### src/rtl/user_lut_cell_if.sv
// -----------------------------------------------------------------------------
// user_lut_cell_if -- pin bundle of the user LUT cell.
//
// io_in  [7:0] : bit 0 clock, bit 1 reset (async, active-high), bit 2 cfg_en,
//                bit 3 cfg_data (serial table bit, MSB first),
//                bits 4 +: LUT_K LUT data inputs (in0 = bit 4), upper bits unused.
// io_out [7:0] : bit 0 lut_out, bit 1 cfg_busy, bit 2 cfg_done, bit 3 zero,
//                bits 7:4 edge_cnt.
//
// Modports: master drives io_in and observes io_out; slave is the cell itself.
// -----------------------------------------------------------------------------
interface user_lut_cell_if;
  logic [7:0] io_in;
  logic [7:0] io_out;

  modport master (output io_in, input io_out);
  modport slave  (input io_in, output io_out);
endinterface

### src/rtl/user_lut_cell.sv
// -----------------------------------------------------------------------------
// user_lut_cell -- reconfigurable LUT_K-input lookup table with serial loader.
//
// The data inputs are registered once (in_q) and the table lookup is registered
// again (lut_q), giving a two-clock input-to-output latency. A new truth table is
// shifted in MSB first while cfg_en is held; the table in use (active_q) is only
// replaced by a complete load in the COMMIT state, so evaluation never sees a
// partially loaded table.
//
// Ports:
//   bus : user_lut_cell_if.slave -- clock and reset arrive on io_in[0] and
//         io_in[1]; see the interface file for the remaining pin map.
//
// Parameters:
//   LUT_K      : number of LUT inputs, 1..4.
//   INIT_TABLE : truth table loaded by reset (8'hEC = (in0 & in2) | in1).
//
// Optional feature (macro LUT_EDGE_COUNT_EN): when defined, io_out[7:4] counts
// rising edges of lut_out modulo 16; when undefined, io_out[7:4] is tied to 0
// and no counter or history flop exists.
// -----------------------------------------------------------------------------
module user_lut_cell #(
  parameter int                         LUT_K      = 3,
  parameter logic [(2**LUT_K)-1:0]      INIT_TABLE = 8'hEC
) (
  user_lut_cell_if.slave bus
);

  localparam int TBL_W = 2 ** LUT_K;
  localparam int CNT_W = $clog2(TBL_W + 1);
  localparam logic [CNT_W-1:0] CNT_FULL = CNT_W'(TBL_W);

  typedef enum logic [1:0] {
    ST_IDLE   = 2'd0,
    ST_LOAD   = 2'd1,
    ST_COMMIT = 2'd2,
    ST_WAIT   = 2'd3
  } state_e;

  logic             clk;
  logic             rst;
  logic             cfg_en;
  logic             cfg_data;
  logic [LUT_K-1:0] data_in;

  assign clk      = bus.io_in[0];
  assign rst      = bus.io_in[1];
  assign cfg_en   = bus.io_in[2];
  assign cfg_data = bus.io_in[3];
  assign data_in  = bus.io_in[4 +: LUT_K];

  state_e           state_q, state_d;
  logic [CNT_W-1:0] cnt_q, cnt_d;
  logic [TBL_W-1:0] shift_q, shift_d;
  logic [TBL_W-1:0] active_q, active_d;
  logic [LUT_K-1:0] in_q;
  logic             lut_q;
  logic             cfg_busy;
  logic             cfg_done;
  logic [3:0]       edge_cnt;

  // State register: FSM, loader and two-stage evaluation pipeline.
  always_ff @(posedge clk or posedge rst) begin
    if (rst) begin
      state_q  <= ST_IDLE;
      cnt_q    <= '0;
      shift_q  <= '0;
      active_q <= INIT_TABLE;
      in_q     <= '0;
      lut_q    <= 1'b0;
    end else begin
      state_q  <= state_d;
      cnt_q    <= cnt_d;
      shift_q  <= shift_d;
      active_q <= active_d;
      in_q     <= data_in;
      // Lookup always uses the committed table, never shift_q.
      lut_q    <= active_q[in_q];
    end
  end

  // Next-state logic for the serial table loader.
  always_comb begin
    state_d  = state_q;
    cnt_d    = cnt_q;
    shift_d  = shift_q;
    active_d = active_q;
    case (state_q)
      ST_IDLE: begin
        if (cfg_en) begin
          // The bit sampled on the entry cycle is the table MSB.
          state_d = ST_LOAD;
          shift_d = {{(TBL_W-1){1'b0}}, cfg_data};
          cnt_d   = CNT_W'(1);
        end else begin
          state_d = ST_IDLE;
        end
      end
      ST_LOAD: begin
        if (cnt_q == CNT_FULL) begin
          // All bits are in; commit regardless of cfg_en.
          state_d = ST_COMMIT;
        end else if (cfg_en) begin
          shift_d = {shift_q[TBL_W-2:0], cfg_data};
          cnt_d   = cnt_q + CNT_W'(1);
        end else begin
          // Aborted load: drop the partial table.
          state_d = ST_IDLE;
          shift_d = '0;
          cnt_d   = '0;
        end
      end
      ST_COMMIT: begin
        active_d = shift_q;
        cnt_d    = '0;
        if (cfg_en) begin
          state_d = ST_WAIT;
        end else begin
          state_d = ST_IDLE;
        end
      end
      ST_WAIT: begin
        // A further load needs cfg_en to drop first.
        if (!cfg_en) begin
          state_d = ST_IDLE;
        end else begin
          state_d = ST_WAIT;
        end
      end
      default: begin
        state_d = ST_IDLE;
        cnt_d   = '0;
        shift_d = '0;
      end
    endcase
  end

  // Output decode of the loader state.
  always_comb begin
    cfg_busy = 1'b0;
    cfg_done = 1'b0;
    case (state_q)
      ST_LOAD:   cfg_busy = 1'b1;
      ST_COMMIT: cfg_done = 1'b1;
      default: begin
        cfg_busy = 1'b0;
        cfg_done = 1'b0;
      end
    endcase
  end

`ifdef LUT_EDGE_COUNT_EN
  logic       hist_q;
  logic [3:0] edge_cnt_q;

  // Rising-edge counter on lut_out, wrapping modulo 16.
  always_ff @(posedge clk or posedge rst) begin
    if (rst) begin
      hist_q     <= 1'b0;
      edge_cnt_q <= 4'd0;
    end else begin
      hist_q <= lut_q;
      if (lut_q && !hist_q) begin
        edge_cnt_q <= edge_cnt_q + 4'd1;
      end else begin
        edge_cnt_q <= edge_cnt_q;
      end
    end
  end

  assign edge_cnt = edge_cnt_q;
`else
  assign edge_cnt = 4'd0;
`endif

  assign bus.io_out = {edge_cnt, 1'b0, cfg_done, cfg_busy, lut_q};

endmodule

### src/flat_wrapper.sv
// flat-port wrapper written by rule: the top's interface ports become plain ports
module user_lut_cell_flat 
#(
  parameter int                         LUT_K      = 3,
  parameter logic [(2**LUT_K)-1:0]      INIT_TABLE = 8'hEC
)
  (bus_io_in, bus_io_out);
  user_lut_cell_if bus_i ();
  input wire logic [$bits(bus_i.io_in)-1:0] bus_io_in;
  output wire logic [$bits(bus_i.io_out)-1:0] bus_io_out;
  assign bus_i.io_in = bus_io_in;
  assign bus_io_out = bus_i.io_out;
  user_lut_cell #(.LUT_K(LUT_K), .INIT_TABLE(INIT_TABLE)) u_core (.bus(bus_i));
endmodule
### config.mk
export PLATFORM = asap7
export DESIGN_NAME = user_lut_cell_flat
export DESIGN_NICKNAME = d
export VERILOG_FILES = /design/src/rtl/user_lut_cell_if.sv /design/src/rtl/user_lut_cell.sv /design/src/flat_wrapper.sv
export SDC_FILE = /design/constraint.sdc
export NUM_CORES = 1
export LEC_CHECK = 0
export ABC_AREA = 1
export BUFFER_PORTS_ARGS = -buffer_cell BUFx3_ASAP7_75t_R
export CORE_AREA = 1 1 7.3 7.5
export CORNER = BC
export DETAILED_ROUTE_END_ITERATION = 16
export DIE_AREA = 0 0 8.3 8.5
export GPL_TIMING_DRIVEN = 1
export PLACE_DENSITY_LB_ADDON = 0.3
export REMOVE_ABC_BUFFERS = 1
export SETUP_SLACK_MARGIN = 50.0
export SYNTH_ARGS = -nofsm -noshare
export SYNTH_HDL_FRONTEND = slang
export SYNTH_SLANG_ARGS = --single-unit
export TNS_END_PERCENT = 50
### constraint.sdc
# times in ps, capacitances in fF
create_clock -name bus_io_in -period 140 [get_ports bus_io_in]
set_input_delay 7 -clock bus_io_in [delete_from_list [all_inputs] [get_ports bus_io_in]]
set_output_delay 7 -clock bus_io_in [all_outputs]
set_load 0.5 [all_outputs]
==> run metrics, run 1 <==
Top cell by count, worst path BUFx6f; antenna viol nets, final 0; Reg2Reg Setup Slack -42 ps; first-pass GRT wire length a little over 700 um; share of post-route cells with drive strength above 1 0.3460; wire length on M4 79 um; die width around 8.3 um; Async SR Flop Fraction 1.000; GRT Total Usage 0.09820; multi-input logic area 8.646 sq um; worst min-delay path category clock port to flop; synthesis-stage register bit count 26; core area 38.90 sq um; routed via count 1674; fin crit share 1.303; CP Cell Sequence BUFx3 > INVx8 > NAND2x2 > BUFx6f > NOR2x2 > BUFx3 > BUFx6f > NAND2x2 > BUFx6f > BUFx6f > OAI22x1; cell with the most instances after synthesis DFFASRHQNx1; failing checks hold timing, setup timing; highest clock rate 5480 MHz; CP Class flop to flop; relative slew slack 0.8712; largest cells by area after synthesis DFFASRHQNx1 49%, OAI21x1 9.4%, NAND2x1 7.0%; Slew @ Worst Pin 41.22 ps; pwr dens approximately 76000 nW/um^2; initial core utilization 0.5127; yosys warns 1; Post-Syn Area 19.95 sq um; Iter 0 DRT Violations 57; Row Count 23; Final Critical Period 182.5 ps; die area a little over 70 sq um; Setup crit end kind flop; ys flop type DFFASRHQNx1; RSZ-0062 raised after global routing yes; Pleak 15.85 nW; status finished, violations left; HPWL after detailed placement roughly 240 um; register area share after synthesis 0.4942; Buffers on Ports 3; top cell type by total area after synthesis DFFASRHQNx1; Slowest cell on crit path DFFASRHQNx1; final wirelength 455 um; WL M2 103 um; DP Area between 20 and 25 sq um; CP Buf/Inv Count 7; area occupied by registers 9.856 sq um; mean post-synth cell area ~0.16 sq um; nets@finish 239; number of library cell types mapped by synthesis 25; Setup-failing EPs final 31; Startpoint Class flop; WP data arrival around 210 ps; CTS tree done; Clock Latency Late Sink 39 ps; crit-path max FO 4; Final Hold Viols 4; final-report max-slew violation count 0; Pre-antenna DRT Iters 2; Top delay family on crit path buffers and inverters; I/O pins 16; Residual DRC 0; slowest stage delay, CP 44 ps; Routability Congestion 0.5140; share of the synthesized area in the top cell type 0.4942; WL/cell 1.608 um; Worst VDD drop 0.02287 V; max-capacitance violation count 0; Remaining Overflow, GRT 0; Antenna diodes 0; slack of the critical path -42.48 ps; M3 WL post-DR approximately 210 um; area delta synth->final 49.78%; CP required approximately 170 ps; pin count of the biggest net entering global routing 16; Vias/cell 5.915; vias in the first global route 2157; Commonest cells post-synth 26 x DFFASRHQNx1, 16 x NAND2x1, 16 x OAI21x1; Post-Route Skew approximately 4.4 ps; Mapped Cells 128; Die Ht 8.500 um; post-route cell area 29.87 sq um; hold_ws -36.07 ps; CTS clk-pin slew, worst paths 35 ps; Filler cells about 150
==> path summary, 6_finish.rpt <==
path / startpoint / endpoint / cells past startpoint
max in group asynchronous: bus_io_in[1] / u_core.active_q[3] / 3
min in group asynchronous: bus_io_in[1] / u_core.lut_q / 3
setup / recovery: u_core.state_q[0] / u_core.shift_q[1] / 11
setup reg to reg: u_core.state_q[0] / u_core.shift_q[1] / 11
hold reg to reg: u_core.shift_q[7] / u_core.active_q[7] / 1
hold / removal: bus_io_in[5] / u_core.in_q[1] / 0
==> worst register-to-register path, stage by stage, from the launching register on <==
cell and delay (ps):
DFFASRHQNx1 44, BUFx3 19, INVx8 7, NAND2x2 7, BUFx6f 15, NOR2x2 6
BUFx3 13, BUFx6f 12, NAND2x2 6, BUFx6f 14, BUFx6f 14, OAI22x1 11
==> placed cells by master, fill, tap and decap left out, types with 4 or more instances in the layout <==
master       netlist  layout
AO21x1            11      11
BUFx2              8      15
BUFx3              1      28
BUFx6f             2      11
DFFASRHQNx1       26      26
INVx1             12      37
INVx2              0       4
NAND2x1           16      14
NAND2x2            3       5
NOR2x1             5       4
OAI21x1           16      16
OAI22x1            7       7
TIEHIx1            1      26
TIELOx1            1       5
==> area by class of cell <==
cell class	count	area share
tie	31	0.04539
clock buffer	35	0.1269
multi-input combinational	74	0.2894
timing repair buffer	24	0.08199
inverter	13	0.02928
tap	46	0.04490
sequential	26	0.3299
clock inverter	34	0.05222
==> routing by layer <==
metal | up-vias | share of wire | GRT usage
M7 | - | 0 | 0.01399
M1 | 590 | - | -
M2 | 812 | 0.23 | 0.09250
M3 | 179 | 0.47 | 0.1175
M4 | 93 | 0.17 | 0.1197
M6 | 0 | 0 | 0.002809
M5 | 0 | 0.13 | 0.1826
==> timing repair <==
item                                    in CTS  in global routing
endpoints found under the setup margin      43                 43
cloned                                       0                  0
pin swaps                                   11                  5
setup buffers                                7                  3
hold buffers                                 0                  0
gates resized for setup                     42                  6
==> logic make-up after synthesis <==
group	after synthesis	synth area share
other	2	0.004386
flip-flops	26	0.4942
AND/OR/NAND/NOR	33	0.1674
buffers and inverters	26	0.09211
AO/OA/AOI/OAI	41	0.2420
==> state kept, by name, summed over array words and instances, names as in the netlist <==
name,flops
u_core.shift_q,8
u_core.lut_q,1
u_core.cnt_q,4
u_core.active_q,8
u_core.in_q,3
u_core.state_q,2
==> report_power, final <==
part           internal [mW]  switching [mW]
Clock                  0.705           0.684
Combinational          0.225           0.258
Sequential             0.330          0.0752
==> through the flow <==
step | utilization | worst slack (ps) | power, mW | setup TNS (ps) | instances
after floorplan | - | -43.55 | 1.089 | -413.1 | 146
after global placement | 0.5933 | -19.23 | 1.191 | -221.3 | 209
after detailed placement | 0.5933 | -19.88 | 1.197 | -245.2 | 209
after CTS | 0.7519 | -43.57 | 2.196 | -550.3 | 280
after global routing | 0.7680 | -46.94 | 2.369 | -765.5 | 283
final | 0.7680 | -42.48 | 2.277 | -667.5 | 283
(Power assumes the default switching activity.)
==> inputs of run 2 (changes only) <==
--- a/config.mk
+++ b/config.mk
@@ -7,12 +7,13 @@
 export LEC_CHECK = 0
 export ABC_AREA = 1
 export BUFFER_PORTS_ARGS = -buffer_cell BUFx3_ASAP7_75t_R
-export CORE_AREA = 1 1 7.3 7.5
+export CORE_AREA = 1 1 7.1 9.7
 export CORNER = BC
 export DETAILED_ROUTE_END_ITERATION = 16
-export DIE_AREA = 0 0 8.3 8.5
+export DIE_AREA = 0 0 8.1 10.7
 export GPL_TIMING_DRIVEN = 1
 export PLACE_DENSITY_LB_ADDON = 0.3
+export RECOVER_POWER = 50
 export REMOVE_ABC_BUFFERS = 1
 export SETUP_SLACK_MARGIN = 50.0
 export SYNTH_ARGS = -nofsm -noshare
==> run 2 against run 1 <==
Effect of this change:
- the run still ends with hold timing, setup timing unresolved
- power decreased by 0.59%
- clock power barely moved
- final cell count increased by 4.9%
- utilization down 17 points
- via count shrank 2.9%
- clock skew down 1.3 ps
- largest cell class unchanged
- fmax up 0.95%
- register-to-register slack gained 2 ps
- setup slack better by 1.7 ps
- highest routed layer is now M7
- combinational power down 1%
- flip-flop and latch count unchanged
==> run metrics, run 2 (synthesis gave the netlist of run 1 again) <==
Worst VDD drop around 0.018 V; CTS clk-pin slew, worst paths 31 ps; antenna viol nets, final 0; Antenna diodes 0; Vias/cell 5.471; final-report max-slew violation count 0; pin count of the biggest net entering global routing 16; crit-path max FO 4; Routability Congestion around 0.48; Slew @ Worst Pin ~41 ps; Clock Latency Late Sink 37 ps; Setup crit end kind flop; Pre-antenna DRT Iters 2; CP Class flop to flop; WL/cell between 1 and 1.5 um; die area between 80 and 90 sq um; post-cts hold buffer count 0; Remaining Overflow, GRT 0; Startpoint Class flop; Post-Route Skew 3.109 ps; Row Count 31; RSZ-0062 raised after global routing yes; DP Area 23.55 sq um; die width about 8 um; most frequent cells in the layout 37 x INVx1, 26 x DFFASRHQNx1, 26 x TIEHIx1, 23 x BUFx3; first-pass GRT wire length around 700 um; vias in the first global route 2286; Residual DRC 0; nets@finish 237; hold_ws -34.53 ps; Finished Core Util 0.5979; status finished, violations left; CTS tree done; share of post-route cells with drive strength above 1 0.3319; highest clock rate about 5500 MHz; Buffers on Ports 3; I/O pins 16; core area roughly 51 sq um; Die Ht 10.70 um; largest registers u_core.active_q: 8 flops, u_core.shift_q: 8 flops, u_core.cnt_q: 4 flops; pwr dens 74790 nW/um^2; final wirelength 418 um; commonest non-fill, non-tap cell in the layout INVx1; GRT Total Usage 0.07902; relative slew slack 0.8733; routed via count 1625; WP data arrival 204 ps; Pleak ~16 nW; failing checks hold timing, setup timing; Iter 0 DRT Violations 22; area delta synth->final 51.76%; Setup-failing EPs final 31; post-route cell area 30.27 sq um; CP required 164 ps; fin crit share 1.291; Final Critical Period 180.8 ps; slack of the critical path -40.76 ps; Post-Place Worst Slack -20.12 ps; worst min-delay path category clock port to flop; HPWL after detailed placement 257.7 um; max-capacitance violation count 0; initial core utilization 0.3940; Final Hold Viols 4
run 2: cell types whose count changed in the layout (fill, tap and decap cells not counted), sizes merged:
cell and change:
INV -2
run 2: path summary, 6_finish.rpt:
path	cells after the start	end	slack [ps]	start
min in group asynchronous	3	u_core.shift_q[0]	53	bus_io_in[1]
max reg2reg	11	u_core.shift_q[5]	-41	u_core.state_q[0]
max in group asynchronous	3	u_core.active_q[5]	60	bus_io_in[1]
min	0	u_core.in_q[1]	-35	bus_io_in[5]
min reg2reg	1	u_core.active_q[7]	41	u_core.shift_q[7]
max	11	u_core.shift_q[5]	-41	u_core.state_q[0]
run 2: where the power goes:
group / leakage, nW / switching (mW) / internal [mW] / total [mW]
logic: 6.54 / 0.246 / 0.230 / 0.477
clock network: 6.41 / 0.656 / 0.725 / 1.38
registers: 2.78 / 0.0760 / 0.330 / 0.406
run 2: routing by layer:
layer,GRT usage,wire (um),vias to the layer above
M1,-,-,586
M2,0.06109,94,789
M3,0.09370,200,140
M4,0.08061,49,95
M5,0.1636,63,9
M6,0.01653,4,6
M7,0.01984,6,-
run 2: timing repair:
| item | 4_1_cts | 5_1_grt |
|---|---|---|
| pin swaps | 8 | 2 |
| setup buffers | 7 | 1 |
| endpoints found under the setup margin | 43 | 43 |
| resized for setup | 49 | 1 |
run 2: metrics by stage:
stage | cells | setup TNS (ps) | power, mW
floorplan | 146 | -413.1 | 1.089
global placement | 225 | -223.0 | 1.203
detailed placement | 225 | -249.5 | 1.209
CTS | 296 | -494.8 | 2.254
global route | 297 | -727.9 | 2.369
finish | 297 | -605.7 | 2.264
run 2: worst max-delay path: stages, from the launching register on:
cell	delay [ps]
DFFASRHQNx1	43
BUFx3	19
INVx8	7
NAND2x2	7
BUFx6f	14
NOR2x2	6
BUFx3	13
BUFx6f	12
NAND2x2	6
BUFx6f	14
BUFx6f	13
OAI22x1	10
run 2: layout make-up:
type,instances,area [sq um]
Fill cell,246,20.35
Sequential cell,26,9.856
Multi-Input combinational cell,74,8.471
Clock buffer,36,3.980
Timing Repair Buffer,23,2.479
Tap cell,62,1.808
Clock inverter,32,1.414
Tie cell,31,1.356
Inverter,13,0.9040
==> inputs of run 3 (changes only) <==
--- a/config.mk
+++ b/config.mk
@@ -6,7 +6,8 @@
 export NUM_CORES = 1
 export LEC_CHECK = 0
 export ABC_AREA = 1
-export BUFFER_PORTS_ARGS = -buffer_cell BUFx3_ASAP7_75t_R
+export ABC_CLOCK_PERIOD_IN_PS = 140
+export BUFFER_PORTS_ARGS = -buffer_cell BUFx2_ASAP7_75t_R
 export CORE_AREA = 1 1 7.1 9.7
 export CORNER = BC
 export DETAILED_ROUTE_END_ITERATION = 16
@@ -15,7 +16,6 @@
 export PLACE_DENSITY_LB_ADDON = 0.3
 export RECOVER_POWER = 50
 export REMOVE_ABC_BUFFERS = 1
-export SETUP_SLACK_MARGIN = 50.0
 export SYNTH_ARGS = -nofsm -noshare
 export SYNTH_HDL_FRONTEND = slang
 export SYNTH_SLANG_ARGS = --single-unit
==> run 3 against run 2 <==
Effect of this change:
- the run now fails in global routing (5_1_grt)
- synthesized cell count is the same
- area after synthesis did not move
==> run metrics, run 3 <==
Commonest cells post-synth 26 x DFFASRHQNx1, 16 x NAND2x1, 16 x OAI21x1; failing step global routing (5_1_grt); Buffers on Ports 3; GRT Total Usage 11.09; Post-Syn Area around 20 sq um; xor/xnor cell area share of the yosys netlist 0; mean post-synth cell area 0.1558 sq um; main combinational cell family by area after synthesis compound AO/OA/AOI/OAI gates; Die Ht 10.70 um; ys flop type DFFASRHQNx1; Mapped Cells about 130; register area share after synthesis 0.4942; I/O pins 16; top cell type by total area after synthesis DFFASRHQNx1; yosys warns 1; Adder-Cell Fraction of Synth Area 0; largest cells by area after synthesis DFFASRHQNx1 49%, OAI21x1 9.4%, NAND2x1 7.0%; share of the synthesized area in the top cell type 0.4942; post-cts hold buffer count 0; post-synthesis simple-gate area fraction 0.1674; Row Count 31; Remaining Overflow, GRT 131100; status stopped before the end; Worst EP kind sequential cell input; die width 8.100 um; synthesis-stage register bit count 26; Async SR Flop Fraction 1.000; Post-Place Worst Slack -19.69 ps; HPWL after detailed placement 253.7 um; pin count of the biggest net entering global routing 15; number of library cell types mapped by synthesis 25; initial core utilization 0.3940; Compound-Gate Fraction of Synth Area 0.2420; cell with the most instances after synthesis DFFASRHQNx1; GRT worst endpoint u_core.cnt_q[0]$_DFFE_PP0P_/D; Routability Congestion 0.4922; Error [ERROR GRT-0232] Routing congestion too high. Check the congestion heatmap in the GUI.
[run 3: cell counts after synthesis]
Identical to the previous run, type by type.
[run 3: timing repair]
item                                    CTS
pin swaps                                11
gates cloned                              0
endpoints found under the setup margin   31
setup buffers                             7
resized for setup                        33
[run 3: per-layer routing]
| layer | overflow | track usage |
|---|---|---|
| M5 | 65530 | 33.15 |
| M7 | 0 | 0 |
| M4 | 65530 | 31.15 |
| M6 | 0 | 0 |
| M2 | 0 | 0.06236 |
| M3 | 0 | 0.09407 |
[run 3: cells by family after synthesis]
logic type | count (synthesis)
AO/OA/AOI/OAI | 41
buffers and inverters | 26
flip-flops | 26
other | 2
AND/OR/NAND/NOR | 33
[run 3: stage by stage]
| step | utilization | cells | area [sq um] | hold WS (ps) | setup TNS [ps] |
|---|---|---|---|---|---|
| CTS | 0.5746 | 292 | 29.09 | -34.54 | -291.1 |
| detailed placement | 0.4660 | 226 | 23.59 | 12.44 | -241.2 |
| global placement | 0.4660 | 226 | 23.59 | 12.44 | -221.7 |
| floorplan | - | 146 | 20.25 | 12.44 | -413.1 |
==> inputs of run 4 (changes only) <==
--- a/config.mk
+++ b/config.mk
@@ -6,14 +6,14 @@
 export NUM_CORES = 1
 export LEC_CHECK = 0
 export ABC_AREA = 1
-export ABC_CLOCK_PERIOD_IN_PS = 140
+export ABC_CLOCK_PERIOD_IN_PS = 180
 export BUFFER_PORTS_ARGS = -buffer_cell BUFx2_ASAP7_75t_R
-export CORE_AREA = 1 1 7.1 9.7
+export CORE_AREA = 1 1 10.1 10.3
 export CORNER = BC
 export DETAILED_ROUTE_END_ITERATION = 16
-export DIE_AREA = 0 0 8.1 10.7
+export DIE_AREA = 0 0 11.1 11.3
 export GPL_TIMING_DRIVEN = 1
-export PLACE_DENSITY_LB_ADDON = 0.3
+export PLACE_DENSITY_LB_ADDON = 0.15
 export RECOVER_POWER = 50
 export REMOVE_ABC_BUFFERS = 1
 export SYNTH_ARGS = -nofsm -noshare
==> constraint.sdc (replaced) <==
# times in ps, capacitances in fF
create_clock -name bus_io_in -period 180 [get_ports bus_io_in]
set_input_delay 9 -clock bus_io_in [delete_from_list [all_inputs] [get_ports bus_io_in]]
set_output_delay 9 -clock bus_io_in [all_outputs]
set_load 0.5 [all_outputs]
==> run 4 against run 3 <==
Effect of this change:
- the flow now finishes, with violations (hold timing)
==> run metrics, run 4 (synthesis gave the netlist of run 1 again) <==
die area 125.4 sq um; I/O pins 16; worst min-delay path category clock port to flop; Pre-antenna DRT Iters 3; Startpoint Class clock port; Clock Latency Late Sink 39 ps; Top cell by count, worst path BUFx2; Setup-failing EPs final 0; share of post-route cells with drive strength above 1 0.2569; Die Ht 11.30 um; Slowest cell on crit path BUFx2; Post-Route Skew 4.422 ps; Filler cells 418; Residual DRC 0; most frequent cells in the layout 40 x INVx1, 26 x DFFASRHQNx1, 26 x TIEHIx1, 22 x BUFx2; relative slew slack 0.8455; final wirelength 394 um; area delta synth->final 38.16%; nets@finish between 200 and 250; Top delay family on crit path buffers and inverters; CP Class clock port to flop; Routability Congestion about 0.5; pwr dens 55340 nW/um^2; Worst VDD drop 0.01141 V; largest registers u_core.active_q: 8 flops, u_core.shift_q: 8 flops, u_core.cnt_q: 4 flops; Iter 0 DRT Violations 26; Final Hold Viols 4; Finished Core Util 0.3309; pin count of the biggest net entering global routing 16; RSZ-0062 raised after global routing no; Buffers on Ports 3; vias in the first global route 1969; setup_tns 0 ps; CP Buf/Inv Count 7; slack of the critical path 3.431 ps; Pleak 12.07 nW; initial core utilization 0.2395; slowest stage delay, CP 16 ps; CTS clk-pin slew, worst paths 36 ps; post-cts hold buffer count 0; Row Count 34; routed via count 1474; final-report max-slew violation count 0; hold_ws -35.72 ps; first-pass GRT wire length 674 um; top layer in use M5; CTS tree done; WL M2 109 um; Setup crit end kind flop; M3 WL post-DR 166 um; failing checks hold timing; CP required 214 ps; status finished, violations left; Slew @ Worst Pin about 50 ps; Vias/cell 5.154; CP Cell Sequence BUFx2 > BUFx2 > BUFx2 > INVx2 > NOR2x2 > BUFx2 > BUFx2 > NAND2x2 > BUFx6f > OAI22x1; crit-path max FO 4; WL/cell 1.378 um; commonest non-fill, non-tap cell in the layout INVx1; Post-Place Worst Slack 9.297 ps; WP data arrival ~210 ps; antenna viol nets, final 0; Antenna diodes 0; GRT Total Usage 0.04962; core area 83.28 sq um; die width 11.10 um; HPWL after detailed placement 250.1 um; max-capacitance violation count 0; wire length on M4 75 um; Remaining Overflow, GRT 0
==> run 4: worst paths after layout <==
kind	startpoint	end	slack, ps	cells after the start
min reg2reg	u_core.shift_q[7]	u_core.active_q[7]	36	1
max	bus_io_in[2]	u_core.shift_q[3]	3	10
max in group asynchronous	bus_io_in[1]	u_core.active_q[5]	81	3
max reg2reg	u_core.state_q[0]	u_core.cnt_q[1]	10	9
min	bus_io_in[6]	u_core.in_q[2]	-36	0
min in group asynchronous	bus_io_in[1]	u_core.lut_q	71	3
==> run 4: worst reg2reg max path, stage by stage, from the launching register on <==
cell,delay [ps]
DFFASRHQNx1,64
INVx8,11
BUFx3,15
NOR2x2,13
INVx6,8
NAND2x2,7
OAI21x1,7
BUFx3,17
NAND2x1,7
NAND2x1,10
==> run 4: metal layers <==
metal  track usage  up-vias
M1               -      553
M5         0.07952        0
M6        0.001524        0
M4         0.07556       58
M3         0.05410      131
M7       0.0009497        -
M2         0.05299      732
==> run 4: report_power, final <==
part,internal (mW),switching [mW],total [mW]
Combinational,0.126,0.158,0.284
Sequential,0.257,0.0686,0.325
Clock,0.436,0.480,0.916
==> run 4: final cells by class <==
class                           instances  area (sq um)  area share
Timing Repair Buffer                   12         1.006     0.03651
Tie cell                               31         1.356     0.04921
Multi-Input combinational cell         74         8.165      0.2963
Clock buffer                           28         2.829      0.1026
Sequential cell                        26         9.856      0.3577
Tap cell                               68         1.983     0.07196
Inverter                               13        0.7873     0.02857
Clock inverter                         34         1.575     0.05714
==> run 4: repair_timing <==
| item | in CTS | in global routing |
|---|---|---|
| setup endpoints to repair | 14 | 7 |
| gates resized for setup | 14 | 0 |
| pin swaps | 1 | 2 |
| setup buffers | 4 | 1 |
==> run 4: per-stage QoR <==
| stage | hold slack [ps] | std cells | cell area, sq um | power, mW |
|---|---|---|---|---|
| after floorplan | 12.44 | 146 | 20.25 | 0.8471 |
| after detailed placement | 12.44 | 222 | 22.89 | 0.8995 |
| after global routing | -36.63 | 286 | 27.56 | 1.607 |
| final | -35.72 | 286 | 27.56 | 1.525 |
| after CTS | -35.85 | 286 | 27.54 | 1.547 |
| after global placement | 12.44 | 222 | 22.89 | 0.8988 |
